Note: the PDK is modified. The flow below ran on ASAP7 with modified .lib files, in which the cells' delays, pin capacitances and power were randomly rescaled. The results are therefore not those of the original ASAP7. The other PDK files (.lef, .gds, wire RC) are unchanged.

`src/rtl/exe_status_if.sv`:
```
// Execute-stage status/pipeline interface.
// The slave side is the status unit. The master side is the execute stage,
// which drives the EXE instruction and the ID condition field.
interface exe_status_if #(
  parameter int DATA_W     = 32,
  parameter int REG_ADDR_W = 4
);
  // EXE-stage instruction and ALU outputs
  logic [DATA_W-1:0]     alu_result;
  logic [3:0]            alu_status;
  logic                  exe_valid;
  logic                  exe_s;
  logic                  exe_kill;
  logic                  freeze;
  logic [DATA_W-1:0]     exe_val_rm;
  logic [REG_ADDR_W-1:0] exe_dest;
  logic                  exe_wb_en;
  logic                  exe_mem_r;
  logic                  exe_mem_w;

  // Condition field of the instruction in ID
  logic [3:0]            id_cond;

  // Status outputs
  logic                  alu_c;
  logic [3:0]            status_q;
  logic                  cond_pass;

  // EXE/MEM pipeline register outputs
  logic                  mem_valid;
  logic [DATA_W-1:0]     mem_alu_result;
  logic [DATA_W-1:0]     mem_val_rm;
  logic [REG_ADDR_W-1:0] mem_dest;
  logic                  mem_wb_en;
  logic                  mem_mem_r;
  logic                  mem_mem_w;

  modport master (
    output alu_result, alu_status, exe_valid, exe_s, exe_kill, freeze,
           exe_val_rm, exe_dest, exe_wb_en, exe_mem_r, exe_mem_w, id_cond,
    input  alu_c, status_q, cond_pass, mem_valid, mem_alu_result,
           mem_val_rm, mem_dest, mem_wb_en, mem_mem_r, mem_mem_w
  );

  modport slave (
    input  alu_result, alu_status, exe_valid, exe_s, exe_kill, freeze,
           exe_val_rm, exe_dest, exe_wb_en, exe_mem_r, exe_mem_w, id_cond,
    output alu_c, status_q, cond_pass, mem_valid, mem_alu_result,
           mem_val_rm, mem_dest, mem_wb_en, mem_mem_r, mem_mem_w
  );
endinterface

```
`src/rtl/exe_status_unit.sv`:
```
// Execute-stage status unit.
// It holds the architectural NZCV-style status register and feeds the ALU
// carry-in from it. It registers the EXE result and control into EXE/MEM.
// It also evaluates the ID condition code against the flags, with a bypass
// of the flags that the current EXE instruction is about to write.
// Flag order is [3]=Z, [2]=C, [1]=N, [0]=V.
module exe_status_unit #(
  parameter int DATA_W     = 32,
  parameter int REG_ADDR_W = 4
) (
  input  logic         clk,
  input  logic         rst,
  exe_status_if.slave  bus
);

  logic [3:0]            status_p1;
  logic                  vld_p1;
  logic                  wb_en_p1;
  logic                  mem_r_p1;
  logic                  mem_w_p1;
  logic [DATA_W-1:0]     result_p1;
  logic [DATA_W-1:0]     val_rm_p1;
  logic [REG_ADDR_W-1:0] dest_p1;

  logic                  commit;
  logic                  exe_flags_live;
  logic [3:0]            flags_eff;

  // Condition-code evaluation against a flag set
  function automatic logic cond_eval(input logic [3:0] cond, input logic [3:0] f);
    logic z, c, n, v;
    z = f[3];
    c = f[2];
    n = f[1];
    v = f[0];
    case (cond)
      4'h0:    cond_eval = z;
      4'h1:    cond_eval = ~z;
      4'h2:    cond_eval = c;
      4'h3:    cond_eval = ~c;
      4'h4:    cond_eval = n;
      4'h5:    cond_eval = ~n;
      4'h6:    cond_eval = v;
      4'h7:    cond_eval = ~v;
      4'h8:    cond_eval = c & ~z;
      4'h9:    cond_eval = ~c | z;
      4'hA:    cond_eval = (n == v);
      4'hB:    cond_eval = (n != v);
      4'hC:    cond_eval = ~z & (n == v);
      4'hD:    cond_eval = z | (n != v);
      4'hE:    cond_eval = 1'b1;
      default: cond_eval = 1'b0;
    endcase
  endfunction

  // Commit qualification and the flag bypass. Freeze does not gate the
  // bypass: a stalled flag-setting instruction still owns the newest flags.
  always_comb begin
    commit         = bus.exe_valid & ~bus.exe_kill & ~bus.freeze;
    exe_flags_live = bus.exe_valid & bus.exe_s & ~bus.exe_kill;
    flags_eff      = exe_flags_live ? bus.alu_status : status_p1;
  end

  // Status register: updates only when a flag-setting instruction commits
  always_ff @(posedge clk or negedge rst) begin
    if (!rst) begin
      status_p1 <= 4'b0000;
    end else if (commit && bus.exe_s) begin
      status_p1 <= bus.alu_status;
    end
  end

  // ---- EXE -> MEM stage boundary ----
  // EXE/MEM register. Priority is freeze (hold all), then kill or bubble
  // (clear control, data holds), then load.
  always_ff @(posedge clk or negedge rst) begin
    if (!rst) begin
      vld_p1    <= 1'b0;
      wb_en_p1  <= 1'b0;
      mem_r_p1  <= 1'b0;
      mem_w_p1  <= 1'b0;
      result_p1 <= '0;
      val_rm_p1 <= '0;
      dest_p1   <= '0;
    end else if (bus.freeze) begin
      vld_p1    <= vld_p1;
    end else if (bus.exe_kill || !bus.exe_valid) begin
      vld_p1    <= 1'b0;
      wb_en_p1  <= 1'b0;
      mem_r_p1  <= 1'b0;
      mem_w_p1  <= 1'b0;
    end else begin
      vld_p1    <= 1'b1;
      wb_en_p1  <= bus.exe_wb_en;
      mem_r_p1  <= bus.exe_mem_r;
      mem_w_p1  <= bus.exe_mem_w;
      result_p1 <= bus.alu_result;
      val_rm_p1 <= bus.exe_val_rm;
      dest_p1   <= bus.exe_dest;
    end
  end

  // Output drive. The carry-in comes from the registered flags, not the bypass.
  always_comb begin
    bus.status_q       = status_p1;
    bus.alu_c          = status_p1[2];
    bus.cond_pass      = cond_eval(bus.id_cond, flags_eff);
    bus.mem_valid      = vld_p1;
    bus.mem_wb_en      = wb_en_p1;
    bus.mem_mem_r      = mem_r_p1;
    bus.mem_mem_w      = mem_w_p1;
    bus.mem_alu_result = result_p1;
    bus.mem_val_rm     = val_rm_p1;
    bus.mem_dest       = dest_p1;
  end

endmodule
```
`src/flat_wrapper.sv`:
```
// flat-port wrapper written by rule: the top's interface ports become plain ports
module exe_status_unit_flat 
#(
  parameter int DATA_W     = 32,
  parameter int REG_ADDR_W = 4
)
  (clk, rst, bus_alu_result, bus_alu_status, bus_exe_valid, bus_exe_s, bus_exe_kill, bus_freeze, bus_exe_val_rm, bus_exe_dest, bus_exe_wb_en, bus_exe_mem_r, bus_exe_mem_w, bus_id_cond, bus_alu_c, bus_status_q, bus_cond_pass, bus_mem_valid, bus_mem_alu_result, bus_mem_val_rm, bus_mem_dest, bus_mem_wb_en, bus_mem_mem_r, bus_mem_mem_w);
  exe_status_if #(.DATA_W(DATA_W), .REG_ADDR_W(REG_ADDR_W)) bus_i ();
  input  logic clk;
  input  logic rst;
  input wire logic [$bits(bus_i.alu_result)-1:0] bus_alu_result;
  input wire logic [$bits(bus_i.alu_status)-1:0] bus_alu_status;
  input wire logic [$bits(bus_i.exe_valid)-1:0] bus_exe_valid;
  input wire logic [$bits(bus_i.exe_s)-1:0] bus_exe_s;
  input wire logic [$bits(bus_i.exe_kill)-1:0] bus_exe_kill;
  input wire logic [$bits(bus_i.freeze)-1:0] bus_freeze;
  input wire logic [$bits(bus_i.exe_val_rm)-1:0] bus_exe_val_rm;
  input wire logic [$bits(bus_i.exe_dest)-1:0] bus_exe_dest;
  input wire logic [$bits(bus_i.exe_wb_en)-1:0] bus_exe_wb_en;
  input wire logic [$bits(bus_i.exe_mem_r)-1:0] bus_exe_mem_r;
  input wire logic [$bits(bus_i.exe_mem_w)-1:0] bus_exe_mem_w;
  input wire logic [$bits(bus_i.id_cond)-1:0] bus_id_cond;
  output wire logic [$bits(bus_i.alu_c)-1:0] bus_alu_c;
  output wire logic [$bits(bus_i.status_q)-1:0] bus_status_q;
  output wire logic [$bits(bus_i.cond_pass)-1:0] bus_cond_pass;
  output wire logic [$bits(bus_i.mem_valid)-1:0] bus_mem_valid;
  output wire logic [$bits(bus_i.mem_alu_result)-1:0] bus_mem_alu_result;
  output wire logic [$bits(bus_i.mem_val_rm)-1:0] bus_mem_val_rm;
  output wire logic [$bits(bus_i.mem_dest)-1:0] bus_mem_dest;
  output wire logic [$bits(bus_i.mem_wb_en)-1:0] bus_mem_wb_en;
  output wire logic [$bits(bus_i.mem_mem_r)-1:0] bus_mem_mem_r;
  output wire logic [$bits(bus_i.mem_mem_w)-1:0] bus_mem_mem_w;
  assign bus_i.alu_result = bus_alu_result;
  assign bus_i.alu_status = bus_alu_status;
  assign bus_i.exe_valid = bus_exe_valid;
  assign bus_i.exe_s = bus_exe_s;
  assign bus_i.exe_kill = bus_exe_kill;
  assign bus_i.freeze = bus_freeze;
  assign bus_i.exe_val_rm = bus_exe_val_rm;
  assign bus_i.exe_dest = bus_exe_dest;
  assign bus_i.exe_wb_en = bus_exe_wb_en;
  assign bus_i.exe_mem_r = bus_exe_mem_r;
  assign bus_i.exe_mem_w = bus_exe_mem_w;
  assign bus_i.id_cond = bus_id_cond;
  assign bus_alu_c = bus_i.alu_c;
  assign bus_status_q = bus_i.status_q;
  assign bus_cond_pass = bus_i.cond_pass;
  assign bus_mem_valid = bus_i.mem_valid;
  assign bus_mem_alu_result = bus_i.mem_alu_result;
  assign bus_mem_val_rm = bus_i.mem_val_rm;
  assign bus_mem_dest = bus_i.mem_dest;
  assign bus_mem_wb_en = bus_i.mem_wb_en;
  assign bus_mem_mem_r = bus_i.mem_mem_r;
  assign bus_mem_mem_w = bus_i.mem_mem_w;
  exe_status_unit #(.DATA_W(DATA_W), .REG_ADDR_W(REG_ADDR_W)) u_core (.clk(clk), .rst(rst), .bus(bus_i));
endmodule
```
`config.mk`:
```
export PLATFORM = asap7
export DESIGN_NAME = exe_status_unit_flat
export DESIGN_NICKNAME = d
export VERILOG_FILES = /design/src/rtl/exe_status_if.sv /design/src/rtl/exe_status_unit.sv /design/src/flat_wrapper.sv
export SDC_FILE = /design/constraint.sdc
export NUM_CORES = 1
export LEC_CHECK = 0
export BUFFER_PORTS_ARGS = -buffer_cell BUFx2_ASAP7_75t_R
export CORE_MARGIN = 1.5
export CORE_UTILIZATION = 35
export CORNER = WC
export DETAILED_ROUTE_END_ITERATION = 8
export SYNTH_ARGS = -nofsm -noshare
export SYNTH_HDL_FRONTEND = slang
export SYNTH_SLANG_ARGS = --single-unit
export WC_NLDM_LIB_FILES = /design/modified/asap7sc7p5t_AO_RVT_SS_nldm_211120.lib /design/modified/asap7sc7p5t_INVBUF_RVT_SS_nldm_220122.lib /design/modified/asap7sc7p5t_OA_RVT_SS_nldm_211120.lib /design/modified/asap7sc7p5t_SIMPLE_RVT_SS_nldm_211120.lib /design/modified/asap7sc7p5t_SEQ_RVT_SS_nldm_220123.lib
```
`constraint.sdc`:
```
# times in ps, capacitances in fF
create_clock -name clk -period 770 [get_ports clk]
set_input_delay 154 -clock clk [delete_from_list [all_inputs] [get_ports clk]]
set_output_delay 154 -clock clk [all_outputs]
set_load 2 [all_outputs]
```
`asap7_excerpts/config.mk`:
```
# Some lines of asap7/config.mk
# A value set with ?= is a default, which the design's own settings replace.
export DONT_USE_CELLS          = *x1p*_ASAP7* *xp*_ASAP7*
export DONT_USE_CELLS          += SDF* ICG*
export PLACE_DENSITY ?= 0.60
export MIN_ROUTING_LAYER       ?= M2
export MIN_CLK_ROUTING_LAYER   ?= M4
export MAX_ROUTING_LAYER       ?= M7
```
`asap7_excerpts/tech.lef`:
```
# Some lines of asap7/lef/asap7_tech_1x_201209.lef
LAYER M1
  TYPE ROUTING ;
  DIRECTION VERTICAL ;
  PITCH 0.036 ;
  WIDTH 0.018 ;
END M1
LAYER M2
  TYPE ROUTING ;
  DIRECTION HORIZONTAL ;
  WIDTH 0.018 ;
  PITCH 0.045 0.036 ;
END M2
LAYER M3
  TYPE ROUTING ;
  DIRECTION VERTICAL ;
  PITCH 0.036 ;
  WIDTH 0.018 ;
END M3
LAYER M4
  TYPE ROUTING ;
  DIRECTION HORIZONTAL ;
  PITCH 0.048 ;
  WIDTH 0.024 ;
END M4
LAYER M5
  TYPE ROUTING ;
  DIRECTION VERTICAL ;
  PITCH 0.048 ;
  WIDTH 0.024 ;
END M5
LAYER M6
  TYPE ROUTING ;
  DIRECTION HORIZONTAL ;
  PITCH 0.064 ;
  WIDTH 0.032 ;
END M6
LAYER M7
  TYPE ROUTING ;
  DIRECTION VERTICAL ;
  PITCH 0.064 ;
  WIDTH 0.032 ;
  TYPE ROUTING ;
  DIRECTION VERTICAL ;
END M7
# Some lines of asap7/lef/asap7sc7p5t_28_R_1x_220121a.lef
SITE asap7sc7p5t
  CLASS CORE ;
  SIZE 0.054 BY 0.270 ;
END asap7sc7p5t
```
`asap7_excerpts/setRC.tcl`:
```
# Some lines of asap7/setRC.tcl
# kohm/um and fF/um, for estimates until the routed wires are extracted.
set_layer_rc -layer M2 -resistance 4.62311E-02 -capacitance 1.84542E-01
set_layer_rc -layer M3 -resistance 3.63251E-02 -capacitance 1.53955E-01
set_layer_rc -layer M4 -resistance 2.03083E-02 -capacitance 1.89434E-01
set_layer_rc -layer M5 -resistance 1.93005E-02 -capacitance 1.71593E-01
set_layer_rc -layer M6 -resistance 1.18619E-02 -capacitance 1.76146E-01
set_layer_rc -layer M7 -resistance 1.25311E-02 -capacitance 1.47030E-01
set_wire_rc -signal -resistance 3.23151E-02 -capacitance 1.73323E-01
set_wire_rc -clock -resistance 5.13971E-02 -capacitance 1.44549E-01
```
`asap7_excerpts/modified/cells.lib`:
```
/* modified .lib: these are not the original PDK's values */
/* Excerpt of the modified library that the flow read. Cells: for some kinds of gate, the type with
   the most total area after synthesis of the first run. Some cells of the worst setup path after
   synthesis of the first run are included. Delay tables are given for some arcs of that path, cut
   to the rows and columns near its slews and loads. Where several tables fit an arc's edges, the
   slowest sets its delay; tables that set no delay on this path are left out. The other tables are
   samples, cut to their first index points. Units and nominal conditions, the same in each file,
   are given once. Other cells, attributes and tables are omitted. */
/* /design/modified/asap7sc7p5t_AO_RVT_SS_nldm_211120.lib (modified) */
library (asap7sc7p5t_AO_RVT_SS_nldm_211120) {
  delay_model : table_lookup;
  capacitive_load_unit (1,ff);
  leakage_power_unit : "1pW";
  time_unit : "1ps";
  voltage_unit : "1V";
  nom_voltage : 0.63;
  lu_table_template (delay_template_7x7_x1) {
    variable_1 : input_net_transition;
    variable_2 : total_output_net_capacitance;
  }
  power_lut_template (power_template_7x7_x1) {
    variable_1 : input_transition_time;
    variable_2 : total_output_net_capacitance;
  }
  cell (AO21x1_ASAP7_75t_R) {
    area : 0.08748;
    leakage_power () {
      value : 2824.16;
    }
    pin (Y) {
      direction : output;
      function : "(A1 * A2) + (B)";
      max_capacitance : 46.08;
      timing () {
        related_pin : "B";
        timing_sense : positive_unate;
        timing_type : combinational;
        when : "(!A1 * A2)";
        cell_fall (delay_template_7x7_x1) {
          index_1 ("5, 10, 20, 40");
          index_2 ("0.72, 1.44, 2.88");
          values ( \
            "48.5055, 55.689, 67.9866", \
            "50.4626, 57.6261, 69.9233", \
            "54.0961, 61.2774, 73.5748", \
            "61.3915, 68.5765, 80.9131" \
          );
        }
      }
      internal_power () {
        related_pin : "B";
        when : "(!A1 * !A2)";
        rise_power (power_template_7x7_x1) {
          index_1 ("5, 10");
          index_2 ("0.72, 1.44");
          values ( \
            "0.0883471, 0.0912453", \
            "0.085788, 0.0887983" \
          );
        }
      }
    }
    pin (A1) {
      direction : input;
      capacitance : 0.596827;
      rise_capacitance : 0.596827;
      fall_capacitance : 0.58819;
    }
    pin (A2) {
      direction : input;
      capacitance : 0.612772;
      rise_capacitance : 0.612496;
      fall_capacitance : 0.612772;
    }
    pin (B) {
      direction : input;
      capacitance : 0.613804;
      rise_capacitance : 0.609396;
      fall_capacitance : 0.613804;
    }
  }
  cell (AO32x1_ASAP7_75t_R) {
    area : 0.11664;
    pin (Y) {
      direction : output;
      function : "(A1 * A2 * A3) + (B1 * B2)";
      max_capacitance : 46.08;
      timing () {
        related_pin : "B1";
        timing_sense : positive_unate;
        timing_type : combinational;
        when : "(A1 * A2 * !A3 * B2)";
        cell_fall (delay_template_7x7_x1) {
          index_1 ("20, 40");
          index_2 ("1.44, 2.88");
          values ( \
            "79.8935, 93.3802", \
            "89.455, 102.948" \
          );
        }
      }
    }
    pin (A1) {
      direction : input;
      capacitance : 0.541694;
      rise_capacitance : 0.538363;
      fall_capacitance : 0.541694;
    }
    pin (A2) {
      direction : input;
      capacitance : 0.444111;
      rise_capacitance : 0.444111;
      fall_capacitance : 0.441;
    }
    pin (A3) {
      direction : input;
      capacitance : 0.500139;
      rise_capacitance : 0.500139;
      fall_capacitance : 0.495707;
    }
    pin (B1) {
      direction : input;
      capacitance : 0.481855;
      rise_capacitance : 0.481855;
      fall_capacitance : 0.481582;
    }
    pin (B2) {
      direction : input;
      capacitance : 0.432789;
      rise_capacitance : 0.432789;
      fall_capacitance : 0.427929;
    }
  }
}
/* /design/modified/asap7sc7p5t_INVBUF_RVT_SS_nldm_220122.lib (modified) */
library (asap7sc7p5t_INVBUF_RVT_SS_nldm_211120) {
  lu_table_template (delay_template_7x7_x1) {
    variable_1 : input_net_transition;
    variable_2 : total_output_net_capacitance;
  }
  cell (BUFx2_ASAP7_75t_R) {
    area : 0.0729;
    leakage_power () {
      value : 3639.79;
    }
    pin (Y) {
      direction : output;
      function : "A";
      max_capacitance : 92.16;
      timing () {
        related_pin : "A";
        timing_sense : positive_unate;
        timing_type : combinational;
        cell_rise (delay_template_7x7_x1) {
          index_1 ("5, 10");
          index_2 ("1.44, 2.88");
          values ( \
            "27.8241, 33.8635", \
            "29.9868, 36.0532" \
          );
        }
      }
    }
    pin (A) {
      direction : input;
      capacitance : 0.68884;
      rise_capacitance : 0.68884;
      fall_capacitance : 0.68867;
    }
  }
  cell (INVx1_ASAP7_75t_R) {
    area : 0.04374;
    leakage_power () {
      value : 1421.39;
    }
    pin (Y) {
      direction : output;
      function : "!A";
      max_capacitance : 46.08;
      timing () {
        related_pin : "A";
        timing_sense : negative_unate;
        timing_type : combinational;
        cell_rise (delay_template_7x7_x1) {
          index_1 ("5, 10, 20");
          index_2 ("0.72, 1.44, 2.88");
          values ( \
            "10.3335, 15.2082, 24.8338", \
            "12.1737, 17.0821, 26.7187", \
            "15.8184, 20.83, 30.4882" \
          );
        }
      }
    }
    pin (A) {
      direction : input;
      capacitance : 0.792909;
      rise_capacitance : 0.792909;
      fall_capacitance : 0.792013;
    }
  }
}
/* /design/modified/asap7sc7p5t_OA_RVT_SS_nldm_211120.lib (modified) */
library (asap7sc7p5t_OA_RVT_SS_nldm_211120) {
  lu_table_template (delay_template_7x7_x1) {
    variable_1 : input_net_transition;
    variable_2 : total_output_net_capacitance;
  }
  cell (OA211x2_ASAP7_75t_R) {
    area : 0.11664;
    leakage_power () {
      value : 2424.3;
    }
    pin (Y) {
      direction : output;
      function : "(A1 * B * C) + (A2 * B * C)";
      max_capacitance : 92.16;
      timing () {
        related_pin : "A1";
        timing_sense : positive_unate;
        timing_type : combinational;
        cell_rise (delay_template_7x7_x1) {
          index_1 ("5, 10");
          index_2 ("1.44, 2.88, 5.76");
          values ( \
            "45.0223, 52.7865, 65.7831", \
            "46.6735, 54.4186, 67.4309" \
          );
        }
      }
    }
    pin (A1) {
      direction : input;
      capacitance : 0.429892;
      rise_capacitance : 0.427551;
      fall_capacitance : 0.429892;
    }
    pin (A2) {
      direction : input;
      capacitance : 0.457333;
      rise_capacitance : 0.457333;
      fall_capacitance : 0.456905;
    }
    pin (B) {
      direction : input;
      capacitance : 0.346695;
      rise_capacitance : 0.346695;
      fall_capacitance : 0.341938;
    }
    pin (C) {
      direction : input;
      capacitance : 0.356398;
      rise_capacitance : 0.356398;
      fall_capacitance : 0.349856;
    }
  }
}
/* /design/modified/asap7sc7p5t_SIMPLE_RVT_SS_nldm_211120.lib (modified) */
library (asap7sc7p5t_SIMPLE_RVT_SS_nldm_211120) {
  lu_table_template (delay_template_7x7_x1) {
    variable_1 : input_net_transition;
    variable_2 : total_output_net_capacitance;
  }
  power_lut_template (power_template_7x7_x1) {
    variable_1 : input_transition_time;
    variable_2 : total_output_net_capacitance;
  }
  cell (AND3x1_ASAP7_75t_R) {
    area : 0.08748;
    leakage_power () {
      value : 1884.75;
    }
    pin (Y) {
      direction : output;
      function : "(A * B * C)";
      max_capacitance : 46.08;
    }
    pin (A) {
      direction : input;
      capacitance : 0.636455;
      rise_capacitance : 0.634573;
      fall_capacitance : 0.636455;
    }
    pin (B) {
      direction : input;
      capacitance : 0.592914;
      rise_capacitance : 0.592914;
      fall_capacitance : 0.582301;
    }
    pin (C) {
      direction : input;
      capacitance : 0.591998;
      rise_capacitance : 0.591998;
      fall_capacitance : 0.579334;
    }
  }
  cell (AND4x1_ASAP7_75t_R) {
    area : 0.10206;
    pin (Y) {
      direction : output;
      function : "(A * B * C * D)";
      max_capacitance : 46.08;
      timing () {
        related_pin : "D";
        timing_sense : positive_unate;
        timing_type : combinational;
        cell_fall (delay_template_7x7_x1) {
          index_1 ("20, 40");
          index_2 ("0.72, 1.44, 2.88");
          values ( \
            "25.3391, 28.9794, 35.5421", \
            "31.2502, 34.9186, 41.4878" \
          );
        }
      }
    }
    pin (A) {
      direction : input;
      capacitance : 0.641551;
      rise_capacitance : 0.640787;
      fall_capacitance : 0.641551;
    }
    pin (B) {
      direction : input;
      capacitance : 0.592692;
      rise_capacitance : 0.592692;
      fall_capacitance : 0.582473;
    }
    pin (C) {
      direction : input;
      capacitance : 0.588478;
      rise_capacitance : 0.588478;
      fall_capacitance : 0.576483;
    }
    pin (D) {
      direction : input;
      capacitance : 0.610718;
      rise_capacitance : 0.610718;
      fall_capacitance : 0.59717;
    }
  }
  cell (NAND2x1_ASAP7_75t_R) {
    area : 0.08748;
    leakage_power () {
      value : 1509.45;
    }
    pin (Y) {
      direction : output;
      function : "(!A) + (!B)";
      max_capacitance : 46.08;
      timing () {
        related_pin : "A";
        timing_sense : negative_unate;
        timing_type : combinational;
        cell_rise (delay_template_7x7_x1) {
          index_1 ("5, 10");
          index_2 ("0.72, 1.44, 2.88");
          values ( \
            "13.1337, 17.2982, 25.4518", \
            "14.5763, 18.7766, 26.964" \
          );
        }
      }
    }
    pin (A) {
      direction : input;
      capacitance : 0.897152;
      rise_capacitance : 0.897152;
      fall_capacitance : 0.865647;
    }
    pin (B) {
      direction : input;
      capacitance : 0.896711;
      rise_capacitance : 0.896621;
      fall_capacitance : 0.896711;
    }
  }
  cell (NOR2x1_ASAP7_75t_R) {
    area : 0.08748;
    leakage_power () {
      value : 1988.22;
    }
    pin (Y) {
      direction : output;
      function : "(!A * !B)";
      max_capacitance : 46.08;
      timing () {
        related_pin : "A";
        timing_sense : negative_unate;
        timing_type : combinational;
        cell_rise (delay_template_7x7_x1) {
          index_1 ("5, 10");
          index_2 ("0.72, 1.44");
          values ( \
            "22.0326, 29.3798", \
            "24.6113, 32.013" \
          );
        }
      }
      internal_power () {
        related_pin : "B";
        rise_power (power_template_7x7_x1) {
          index_1 ("5, 10");
          index_2 ("0.72, 1.44");
          values ( \
            "0.175482, 0.178036", \
            "0.170777, 0.17384" \
          );
        }
      }
    }
    pin (A) {
      direction : input;
      capacitance : 1.04363;
      rise_capacitance : 1.01353;
      fall_capacitance : 1.04363;
    }
    pin (B) {
      direction : input;
      capacitance : 1.06078;
      rise_capacitance : 1.06078;
      fall_capacitance : 1.05886;
    }
  }
  cell (OR3x1_ASAP7_75t_R) {
    area : 0.08748;
    leakage_power () {
      value : 1886.73;
    }
    pin (Y) {
      direction : output;
      function : "(A) + (B) + (C)";
      max_capacitance : 46.08;
      timing () {
        related_pin : "A";
        timing_sense : positive_unate;
        timing_type : combinational;
        cell_rise (delay_template_7x7_x1) {
          index_1 ("5, 10");
          index_2 ("0.72, 1.44");
          values ( \
            "17.7107, 22.1975", \
            "19.3163, 23.8251" \
          );
        }
      }
    }
    pin (A) {
      direction : input;
      capacitance : 0.7359;
      rise_capacitance : 0.7359;
      fall_capacitance : 0.734908;
    }
    pin (B) {
      direction : input;
      capacitance : 0.68461;
      rise_capacitance : 0.675774;
      fall_capacitance : 0.68461;
    }
    pin (C) {
      direction : input;
      capacitance : 0.685308;
      rise_capacitance : 0.673337;
      fall_capacitance : 0.685308;
    }
  }
  cell (TIEHIx1_ASAP7_75t_R) {
    area : 0.04374;
    leakage_power () {
      value : 1.74921;
    }
    pin (H) {
      direction : output;
      function : "1";
    }
  }
  cell (XOR2x1_ASAP7_75t_R) {
    area : 0.17496;
    pin (Y) {
      direction : output;
      function : "(A * !B) + (!A * B)";
      max_capacitance : 46.08;
      timing () {
        related_pin : "A";
        timing_sense : positive_unate;
        timing_type : combinational;
        when : "!B";
        cell_fall (delay_template_7x7_x1) {
          index_1 ("5, 10");
          index_2 ("0.72, 1.44");
          values ( \
            "49.7141, 54.1102", \
            "51.5072, 55.9339" \
          );
        }
      }
    }
    pin (A) {
      direction : input;
      capacitance : 1.88616;
      rise_capacitance : 1.88616;
      fall_capacitance : 1.8643;
    }
    pin (B) {
      direction : input;
      capacitance : 1.89646;
      rise_capacitance : 1.89646;
      fall_capacitance : 1.83429;
    }
  }
  cell (XOR2x2_ASAP7_75t_R) {
    area : 0.16038;
    leakage_power () {
      value : 3456.11;
    }
    pin (Y) {
      direction : output;
      function : "(A * !B) + (!A * B)";
      max_capacitance : 92.16;
    }
    pin (A) {
      direction : input;
      capacitance : 1.13532;
      rise_capacitance : 1.0499;
      fall_capacitance : 1.13532;
    }
    pin (B) {
      direction : input;
      capacitance : 1.20755;
      rise_capacitance : 1.20755;
      fall_capacitance : 1.19682;
    }
  }
}
/* /design/modified/asap7sc7p5t_SEQ_RVT_SS_nldm_220123.lib (modified) */
library (asap7sc7p5t_SEQ_RVT_SS_nldm_220123) {
  lu_table_template (delay_template_7x7) {
    variable_1 : input_net_transition;
    variable_2 : total_output_net_capacitance;
  }
  power_lut_template (passive_power_template_7x1) {
    variable_1 : input_transition_time;
  }
  cell (DFFASRHQNx1_ASAP7_75t_R) {
    area : 0.37908;
    leakage_power () {
      value : 4925.4;
    }
    pin (QN) {
      direction : output;
      function : "IQN";
      max_capacitance : 46.08;
      timing () {
        related_pin : "CLK";
        timing_sense : non_unate;
        timing_type : rising_edge;
        cell_rise (delay_template_7x7) {
          index_1 ("5, 10, 20");
          index_2 ("0.72, 1.44");
          values ( \
            "77.6734, 86.0482", \
            "79.5707, 87.9606", \
            "83.4005, 91.7984" \
          );
        }
      }
    }
    pin (CLK) {
      direction : input;
      capacitance : 0.460021;
      rise_capacitance : 0.460021;
      fall_capacitance : 0.4594;
      internal_power () {
        when : "(!D * !RESETN * !SETN * !QN)";
        rise_power (passive_power_template_7x1) {
          index_1 ("5, 10, 20");
          values ( \
            "0.286562, 0.28444, 0.281078" \
          );
        }
      }
    }
    pin (D) {
      direction : input;
      capacitance : 0.55948;
      rise_capacitance : 0.55948;
      fall_capacitance : 0.552995;
    }
    pin (RESETN) {
      direction : input;
      capacitance : 0.746267;
      rise_capacitance : 0.746267;
      fall_capacitance : 0.74313;
    }
    pin (SETN) {
      direction : input;
      capacitance : 1.08799;
      rise_capacitance : 1.08799;
      fall_capacitance : 1.08745;
    }
    ff (IQN,IQNN) {
      clear : "!SETN";
      clocked_on : "CLK";
      next_state : "!D";
      preset : "!RESETN";
    }
  }
}
```
# results with the modified .lib
# Yosys cells after proc, flatten, opt, wreduce, memory -nomap -nowiden
# Index checks and enable logic that the tools add are counted.
# totals
output_inout_bits	78
in_bits	85
romBits	0
mem_bits_rw	0
reg_bits	76
wordCells	50
mem_count	0
latch_bits	0
# classes
bitwise_logic	15
n_div	0
muxes	6
mul	0
n_addsub	0
eq_ne	16
reduce_logical	5
shifts	0
order_cmp	0
# op_table
op	n
== test 4 bit, second input constant	7
== test 4 x 3 -> 1 bit, second input constant	4
case mux 1 bit (15 select lines)	1
== test 4 x 2 -> 1 bit, second input constant	2
NOT 1 bit	7
AND 1 bit	6
== test 4 x 1 -> 1 bit, second input constant	1
zero test 4 bit	1
2-to-1 mux 1 bit	4
2-to-1 mux 4 bit	1
bitwise OR 1 bit	2
AND reduction 2 bit	1
== test 1 bit	1
logical AND 1 bit	1
zero test 1 bit	1
logical OR 1 bit	1
!= test 1 bit	1

# Depth between registers and ports, before layout
# Gate-level depths: netlist of the first run.
# depth
depth_word	6
ltp_mapped	6
ltp_nobuf	6

# Worst setup path after synthesis of the first run
# OpenSTA, ideal clock, no wires.
# synth_path
path_kind	input -> output
startpoint	in bus_alu_status[1]
endpoint	out bus_cond_pass
t_required_ps	616.0
t_arrival_ps	504.3
stages	6
setup_slack_ps	111.7
n_path_buf	0
path_cell_list	XOR2x1 > AND4x1 > AO21x1 > AO32x1 > XNOR2x1 > AO221x1
# synth_via
elab_chain_len	4
word_cells_on_any_way	7
classes_between	eq/ne: 2; mux: 2; bitwise: 3
# synth_rtl
element	line	text
start, declared	flat_wrapper.sv:12	input wire logic [$bits(bus_i.alu_status)-1:0] bus_alu_status;
2-to-1 mux 4 bit *	exe_status_unit.sv:61	flags_eff = exe_flags_live ? bus.alu_status : status_p1;
!= test 1 bit or == test 1 bit (tied branches)	-	
bitwise OR 1 bit or AND 1 bit (tied branches)	exe_status_unit.sv:50, exe_status_unit.sv:49	
case mux 1 bit (15 select lines) *	exe_status_unit.sv:36	case (cond)
end, declared	flat_wrapper.sv:25	output wire logic [$bits(bus_i.cond_pass)-1:0] bus_cond_pass;
# Mark *: on every way between the ends. The rest lies on a longest branch, timed or not.

# Final worst setup path of the first run
# layout_path
startpoint	reg u_core.status_p1[1], in the netlist u_core.bus.status_q[1]
endpoint	out bus_cond_pass
# layout_via
elab_chain_len	4
word_cells_on_any_way	7
classes_between	eq/ne: 2; mux: 2; bitwise: 3
# layout_rtl
element	line	text
start, declared	exe_status_unit.sv:16	logic [3:0] status_p1;
start signal, assigned	exe_status_unit.sv:69	status_p1 <= bus.alu_status;
2-to-1 mux 4 bit *	exe_status_unit.sv:61	
!= test 1 bit or == test 1 bit (tied branches)	-	
bitwise OR 1 bit or AND 1 bit (tied branches)	exe_status_unit.sv:50, exe_status_unit.sv:49	
case mux 1 bit (15 select lines) *	exe_status_unit.sv:36	
# Marked as above.

# The excerpt's cells in the synthesized netlist of the first run
# synth_cell_usage
lib_cell	n	total_area_um2
DFFASRHQNx1	76	28.810
AO21x1	77	6.736
NOR2x1	69	6.036
INVx1	79	3.455
BUFx2	17	1.239
AND3x1	6	0.525
XOR2x2	3	0.481
NAND2x1	3	0.262
OR3x1	3	0.262
OA211x2	2	0.233
AND4x1	2	0.204
XOR2x1	1	0.175
AO32x1	1	0.117
TIEHIx1	1	0.044
types not in the excerpt (8)	13	1.545
all cells	353	50.126

# Worst setup path after synthesis of the first run, arc by arc
# OpenSTA, ideal clock, no wires.
# synth_launch
path_kind	input -> output
input_arrival_ps	154.0
# synth_arcs
lib_cell	arc	edge_in_out	in_slew_ps	load_fF	cell_delay_ps
XOR2x1	A->Y	fall->fall	0.0	0.60	47.2
AND4x1	D->Y	fall->fall	20.9	0.61	25.1
AO21x1	B->Y	fall->fall	10.6	0.48	48.3
AO32x1	B1->Y	fall->fall	20.4	1.88	84.2
XNOR2x1	B->Y	fall->fall	46.1	0.47	54.1
AO221x1	A2->Y	fall->fall	29.3	2.00	91.4
# synth_path_end
t_arrival_ps	504.3
t_required_ps	616.0
setup_slack_ps	111.7

# results with the modified .lib
==> results.toml, run 1 <==
[setup_path]
r2r_setup_slack_ps = 515
crit_start = "u_core.bus.status_q[1]"
rr_endpoint = "u_core.bus.status_q[0]"
worstPathMaxFanout = 2
critPathKind = "reg -> out"
reg2reg_depth = 3
worstPathRequired_ps = 616
endpoint_kind = "primary output"
crit_family = "compound AO/OA/AOI/OAI gates"
r2r-start = "u_core.bus.status_q[0]"
cp_slowest_stage_delay_ps = 114
arrival_ps = 615
cp.buffers_inverters = 1
startpoint_type = "flop"
slowest_stage = "DFFASRHQNx1"
crit_chain = "XOR2x2 -> AO21x1 -> AO32x1 -> XNOR2x1 -> AO221x1 -> BUFx3"

[pwr]
cellLeakagePower_nw = 960
switchingPower_mw = 0.0860
p_clk_frac = 0.255
pwr-share-seq = 0.457
power_density_nw_per_um2 = 4440
p_int_mw = 0.219
vdd_drop_max_mv = 1.52
swShare = 0.281
p_total_mw = 0.306
combPwrFrac = 0.288

[finish]
fin_area_um2 = 68.9
num_antenna_cells = 0
seqCellArea_um2 = 28.8
mostFrequentLayoutCell = "BUFx2"
multi_input_area_um2 = 16.5
fillers = 778
fin_util = 0.497
final_cell_mix = "BUFx2 (163), INVx1 (79), AO21x1 (77)"
area_delta_synth_final_pct = 37.4
layout-drive-gt1-share = 0.322
nNetsFinal = 673

[run]
max-cap-violations = 0

[drt]
drt-total-wl_um = 1170
post-route-drc-count = 0
drt_iter0_drc = 86
wl_m2_um = 455
m4_length_um = 161
vias_per_cell = 5.55
drt_first_pass_iters = 4
wl_per_cell_um = 1.72
wl_m3_um = 463
vias = 3768
drtAntennaViolNets = 0

[sta]
setup_viol = 0
rsz0062_at_grt = "yes"
max_freq_mhz = 1300
slew_headroom = 0.153
fin_crit_ps = 769
post-route-period-util = 0.999
finClkSkew_ps = 0
setup_ws_ps = 0.898
tightest_slew_ps = 271
slew_viol_final = 0
timing.hold.ws_ps = 85.8
hold_viol = 0

[cts]
numCtsBuffers = 9
htreeDepth = 3
cts.sinks = 76
cts_root_buffer = "BUFx4"
clock_latency_ps = 112
clockBufferDepth = 2
cts_tree = "done"
cts.clk_slew.worst_paths_ps = 43

[die]
core_area_um2 = 139
boundaryPins = 163
start_util = 0.362
fp.dieH_um = 15.0
die_area_um2 = 224
rows = 43
die_x_um = 15.0

[min_path]
hold_depth = 2
hold-path-endpoint = "u_core.bus.mem_alu_result[12]"
holdCritStartpoint = "bus_alu_result[12]"
hold_class = "in -> reg"

[placement]
routabilityCongestion = 0.563
hpwlAfterDp_um = 909
numPortBuffers = 162
pre_cts_ws_ps = 16.5
placed_area_um2 = 66.9

[grt]
grt_pass1_vias = 3648
grt_overflow = 0
grt.total_usage = 0.0638
grt_max_degree = 76
grt_pass1_wl_um = 1840

[synthesis]
synth-seq-cells = 76
avgSynthCellArea_um2 = 0.142
synth.yosys.seq_area_share = 0.575
syn_area_um2 = 50.1
yosysUniqueCellTypes = 22
syn_inst = 353
ys_warn_count = 1

[status]
outcome = "completed"
[kinds of logic after synthesis]
| family | Yosys count | share of synthesized area |
|---|---|---|
| AO/OA/AOI/OAI | 87 | 0.159 |
| flip-flops | 76 | 0.575 |
| buffers and inverters | 97 | 0.0948 |
| AND/OR/NAND/NOR | 87 | 0.154 |
| other | 1 | 0.000873 |
| XOR/XNOR | 5 | 0.0166 |
[layer usage]
metal | vias to the layer above | part of all wire | global-route usage
M7 | - | 0 | 0
M4 | 84 | 0.14 | 0.0414
M3 | 265 | 0.40 | 0.104
M6 | 0 | 0 | 0
M5 | 0 | 0.072 | 0.0344
M2 | 1954 | 0.39 | 0.139
M1 | 1465 | - | -
[power by group through the flow]
| stage | sequential [mW] | combinational, mW | clock, mW |
|---|---|---|---|
| 2_1_floorplan | 0.141 | 0.0519 | 0 |
| 3_3_place_gp | 0.142 | 0.0879 | 0 |
| 3_5_place_dp | 0.143 | 0.0882 | 0 |
| 4_1_cts | 0.140 | 0.0891 | 0.0795 |
| 5_1_grt | 0.141 | 0.0932 | 0.0821 |
| 6_report | 0.140 | 0.0882 | 0.0780 |
[how the worst max path moves through the flow]
stage / end / slack (ps) / depth (start not counted)
2_1_floorplan: bus_cond_pass / 112 / 6
3_3_place_gp: bus_cond_pass / 21 / 8
3_5_place_dp: bus_cond_pass / 17 / 8
4_1_cts: bus_cond_pass / -5 / 6
5_1_grt: bus_cond_pass / -23 / 6
6_report: bus_cond_pass / 0.9 / 6
[repair_timing]
item                                    4_1_cts  5_1_grt
setup buffers                                 1        0
endpoints found under the setup margin        1        1
resized for setup                             1        0
hold buffers                                  0        0
pin swaps                                     2        2
[per-stage QoR]
step,setup TNS (ps),cells
finish,0,679
global route,-22.7,679
CTS,-4.96,679
detailed placement,0,662
global placement,0,662
floorplan,0,428
[layout make-up]
class / instances / share of cell area
Multi-Input combinational cell: 179 / 0.240
Inverter: 80 / 0.0510
Sequential cell: 76 / 0.418
Timing Repair Buffer: 166 / 0.178
Tie cell: 76 / 0.0483
Clock buffer: 16 / 0.0275
Tap cell: 86 / 0.0364
[synth_stat cells]
cell type | number | area, um2
AND3x1 | 6 | 0.525
OAI21x1 | 1 | 0.117
OR3x1 | 3 | 0.262
BUFx2 | 17 | 1.24
NAND2x1 | 3 | 0.262
INVx1 | 79 | 3.46
AO21x1 | 77 | 6.74
INVx2 | 1 | 0.0583
NOR2x1 | 69 | 6.04
AOI21x1 | 2 | 0.233
TIEHIx1 | 1 | 0.0437
XOR2x2 | 3 | 0.481
AND4x1 | 2 | 0.204
AND2x2 | 3 | 0.262
AO221x1 | 1 | 0.146
XOR2x1 | 1 | 0.175
AO32x1 | 1 | 0.117
AO22x1 | 3 | 0.394
DFFASRHQNx1 | 76 | 28.8
XNOR2x1 | 1 | 0.175
OA211x2 | 2 | 0.233
NAND3x1 | 1 | 0.160
[flip-flops by register name (all words and copies together), names as in the netlist]
register                   count
u_core.bus.mem_alu_result     32
u_core.bus.mem_mem_w           1
u_core.bus.status_q            4
u_core.bus.mem_valid           1
u_core.bus.mem_val_rm         32
u_core.bus.mem_dest            4
u_core.bus.mem_mem_r           1
u_core.bus.mem_wb_en           1
(Power assumes the default switching activity.)
==> inputs of run 2 (changes only) <==
==> constraint.sdc (replaced) <==
# times in ps, capacitances in fF
create_clock -name clk -period 920 [get_ports clk]
set_input_delay 184 -clock clk [delete_from_list [all_inputs] [get_ports clk]]
set_output_delay 184 -clock clk [all_outputs]
set_load 2 [all_outputs]
# results with the modified .lib
==> results.toml, run 2 (synthesis gave the netlist of run 1 again) <==
[die]
die_x_um = 15.0
start_util = 0.362
boundaryPins = 163
die_area_um2 = 224
fp.dieH_um = 15.0
core_area_um2 = 139
rows = 43

[finish]
fin_area_um2 = 68.4
final_cell_mix = "BUFx2 (165), INVx1 (79), AO21x1 (77)"
nNetsFinal = 672
layout-drive-gt1-share = 0.321
mostFrequentLayoutCell = "BUFx2"
num_antenna_cells = 0
fillers = 767
area_delta_synth_final_pct = 36.4
final-instance-count-excl-fill = 678

[cts]
numCtsBuffers = 9
cts.clk_slew.worst_paths_ps = 41
clock_latency_ps = 113
ctsHoldBuffers = 0
cts_setup_buffers = 0
cts_resized = 0
htreeDepth = 3
cts_tree = "done"
cts.sinks = 76
cts_root_buffer = "BUFx4"
clockBufferDepth = 2

[sta]
max_freq_mhz = 1230
setup_viol = 0
post-route-period-util = 0.887
tightest_slew_ps = 283
rsz0062_at_grt = "no"
fin_crit_ps = 816
slew_viol_final = 0
slew_headroom = 0.117
timing.setup.tns_ps = 0
hold_viol = 0
finClkSkew_ps = 0

[drt]
post-route-drc-count = 0
drt-total-wl_um = 1180
drtAntennaViolNets = 0
vias_per_cell = 5.58
wl_per_cell_um = 1.74
vias = 3783
drt_iter0_drc = 173
drt_first_pass_iters = 4

[setup_path]
cp.buffers_inverters = 1
cp_slowest_stage_delay_ps = 121
arrival_ps = 632
endpoint_kind = "primary output"
slowest_stage = "DFFASRHQNx1"
crit_family = "compound AO/OA/AOI/OAI gates"
worstPathMaxFanout = 3
crit_chain = "XOR2x2 -> AO21x1 -> AO32x1 -> XNOR2x1 -> AO221x1 -> BUFx2"
startpoint_type = "flop"
worstPathRequired_ps = 736
critPathKind = "reg -> out"

[placement]
routabilityCongestion = 0.555
numPortBuffers = 162
hpwlAfterDp_um = 909
placed_area_um2 = 66.9
placedCellCount = 662

[grt]
grt_pass1_wl_um = 1880
grt.total_usage = 0.0646
grt_max_degree = 74
grt_pass1_vias = 3701
grt_overflow = 0

[pwr]
switchingPower_mw = 0.0711
cellLeakagePower_nw = 939
vdd_drop_max_mv = 1.11
power_density_nw_per_um2 = 3580
p_int_mw = 0.173
combPwrFrac = 0.301
p_clk_frac = 0.221
p_total_mw = 0.245
pwr-share-seq = 0.478
swShare = 0.291

[run]
max-cap-violations = 0

[min_path]
hold_class = "in -> reg"

[status]
outcome = "completed"
==> run 2: changes by cell type in the layout (fill, tap and decap cells not counted) <==
cell and change:
BUFx10 -3, BUFx2 +2
==> run 2: path summary, 6_finish.rpt <==
path                       slack (ps)  depth (start not counted)                       from                         to
max                               104                          6     u_core.bus.status_q[0]              bus_cond_pass
min                               117                          2         bus_exe_val_rm[19]  u_core.bus.mem_val_rm[19]
max reg2reg                       679                          2  u_core.bus.mem_val_rm[12]  u_core.bus.mem_val_rm[12]
min reg2reg                       130                          2       u_core.bus.mem_valid       u_core.bus.mem_valid
max in group asynchronous         594                          2                        rst     u_core.bus.status_q[0]
min in group asynchronous         122                          1                        rst   u_core.bus.mem_val_rm[9]
==> run 2: stage by stage <==
stage / worst slack, ps / util / hold WS (ps)
after CTS: 96.7 / 0.494 / 111
final: 104 / 0.494 / 117
after floorplan: 202 / - / 141
after global routing: 79.6 / 0.494 / 106
after global placement: 113 / 0.483 / 130
after detailed placement: 109 / 0.483 / 130
==> run 2: power groups by stage <==
stage / sequential [mW] / combinational, mW / clock, mW
after floorplan: 0.118 / 0.0435 / 0
after global placement: 0.119 / 0.0737 / 0
after detailed placement: 0.119 / 0.0740 / 0
after CTS: 0.117 / 0.0743 / 0.0556
after global routing: 0.118 / 0.0778 / 0.0581
final: 0.117 / 0.0735 / 0.0542
==> run 2: per-layer routing <==
metal	part of all wire	global-route usage	routed length (um)
M3	0.40	0.107	471
M4	0.13	0.0395	156
M7	0	0	0
M5	0.074	0.0364	87
M2	0.40	0.140	468
M6	0	0	0
==> run 2: final cells by class <==
cell class,instances,area (um2),area share
multi-input combinational,179,16.5,0.242
tie,76,3.32,0.0486
clock buffer,16,1.52,0.0222
sequential,76,28.8,0.421
tap,86,2.51,0.0367
timing repair buffer,165,12.2,0.178
inverter,80,3.51,0.0514
==> inputs of run 3 (changes only) <==
--- a/config.mk
+++ b/config.mk
@@ -5,11 +5,12 @@
 export SDC_FILE = /design/constraint.sdc
 export NUM_CORES = 1
 export LEC_CHECK = 0
-export BUFFER_PORTS_ARGS = -buffer_cell BUFx2_ASAP7_75t_R
 export CORE_MARGIN = 1.5
-export CORE_UTILIZATION = 35
+export CORE_UTILIZATION = 50
 export CORNER = WC
 export DETAILED_ROUTE_END_ITERATION = 8
+export DONT_BUFFER_PORTS = 1
+export PLACE_DENSITY = 0.68
 export SYNTH_ARGS = -nofsm -noshare
 export SYNTH_HDL_FRONTEND = slang
 export SYNTH_SLANG_ARGS = --single-unit
# results with the modified .lib
==> results.toml, run 3 (synthesis gave the netlist of run 1 again) <==
[setup_path]
reg2reg_depth = 2
startpoint_type = "flop"
crit_family = "compound AO/OA/AOI/OAI gates"
cp_slowest_stage_delay_ps = 130
r2r_setup_slack_ps = 663
worstPathRequired_ps = 736
cp.buffers_inverters = 0
critPathKind = "reg -> out"
r2r-start = "u_core.bus.status_q[0]"
rr_endpoint = "u_core.bus.status_q[0]"
arrival_ps = 622
slowest_stage = "DFFASRHQNx1"
endpoint_kind = "primary output"
worstPathMaxFanout = 3
crit_chain = "XOR2x2 -> AO21x1 -> AO32x1 -> XNOR2x1 -> AO221x1"

[grt]
grt_overflow = 0
grt_max_degree = 78
grt.total_usage = 0.0733
grt_pass1_vias = 2926
grt_pass1_wl_um = 1540

[die]
core_area_um2 = 97.1
rows = 36
boundaryPins = 163
start_util = 0.516
fp.dieH_um = 13.0
die_x_um = 13.0
die_area_um2 = 169

[sta]
rsz0062_at_grt = "no"
slew_viol_final = 0
finClkSkew_ps = 0
tightest_slew_ps = 264
fin_crit_ps = 806
max_freq_mhz = 1240
setup_viol = 0
slew_headroom = 0.176
timing.setup.tns_ps = 0
hold_viol = 0
post-route-period-util = 0.876

[cts]
ctsHoldBuffers = 0
cts.clk_slew.worst_paths_ps = 67
numCtsBuffers = 9
cts_tree = "done"
clock_latency_ps = 120
htreeDepth = 3
cts_root_buffer = "BUFx2"
cts_setup_buffers = 0
cts.sinks = 76
clockBufferDepth = 2
cts_resized = 0

[finish]
mostFrequentLayoutCell = "INVx1"
area_delta_synth_final_pct = 11.8
layout-drive-gt1-share = 0.0607
nNetsFinal = 509
num_antenna_cells = 0
final_cell_mix = "INVx1 (79), AO21x1 (77), DFFASRHQNx1 (76), TIEHIx1 (76), NOR2x1 (69)"

[placement]
hpwlAfterDp_um = 790
routabilityCongestion = 0.566
numPortBuffers = 0

[pwr]
cellLeakagePower_nw = 616
vdd_drop_max_mv = 1.38
power_density_nw_per_um2 = 3890
p_total_mw = 0.218

[drt]
wl_m2_um = 340
m4_length_um = 158
drt_iter0_drc = 174
post-route-drc-count = 0
vias = 3170
vias_per_cell = 6.34
wl_per_cell_um = 2.07
drt_first_pass_iters = 4
drt-total-wl_um = 1040
wl_m3_um = 413
drtAntennaViolNets = 0

[status]
outcome = "completed"

[run]
max-cap-violations = 0

[min_path]
hold_class = "in -> async"
==> run 3: where the power goes <==
part / total (mW) / internal (mW) / switching, mW
logic: 0.0468 / 0.0205 / 0.0260
registers: 0.117 / 0.106 / 0.0107
clock network: 0.0544 / 0.0274 / 0.0269
==> run 3: routing by layer <==
metal,vias to the layer above,GRT usage,part of all wire
M6,0,0,0
M1,1138,-,-
M3,291,0.119,0.40
M2,1636,0.151,0.33
M7,-,0,0
M5,0,0.0529,0.12
M4,105,0.0474,0.15
==> run 3: worst max-delay path by stage <==
stage	cells after the start	startpoint	to
floorplan	6	bus_alu_status[1]	bus_cond_pass
global placement	6	bus_alu_status[1]	bus_cond_pass
detailed placement	6	bus_alu_status[1]	bus_cond_pass
CTS	5	u_core.bus.status_q[0]	bus_cond_pass
global route	5	u_core.bus.status_q[0]	bus_cond_pass
finish	5	u_core.bus.status_q[0]	bus_cond_pass
==> run 3: area by class of cell <==
type | instances | area [um2]
clock buffers | 15 | 1.53
fillers | 543 | 41.0
inverters | 80 | 3.51
multi-input cells | 179 | 16.5
flip-flops and latches | 76 | 28.8
well taps | 72 | 2.10
tie cells | 76 | 3.32
repair buffers | 2 | 0.262
==> run 3: per-stage QoR <==
| step | hold WS [ps] | util | instances | setup WS [ps] | cell area [um2] |
|---|---|---|---|---|---|
| after global routing | 0.511 | 0.577 | 500 | 88.9 | 56.1 |
| after global placement | 150 | 0.562 | 485 | 189 | 54.5 |
| after CTS | 9.02 | 0.577 | 500 | 109 | 56.1 |
| after floorplan | 141 | - | 428 | 202 | 53.4 |
| after detailed placement | 151 | 0.562 | 485 | 190 | 54.5 |
| final | 15.7 | 0.577 | 500 | 114 | 56.1 |
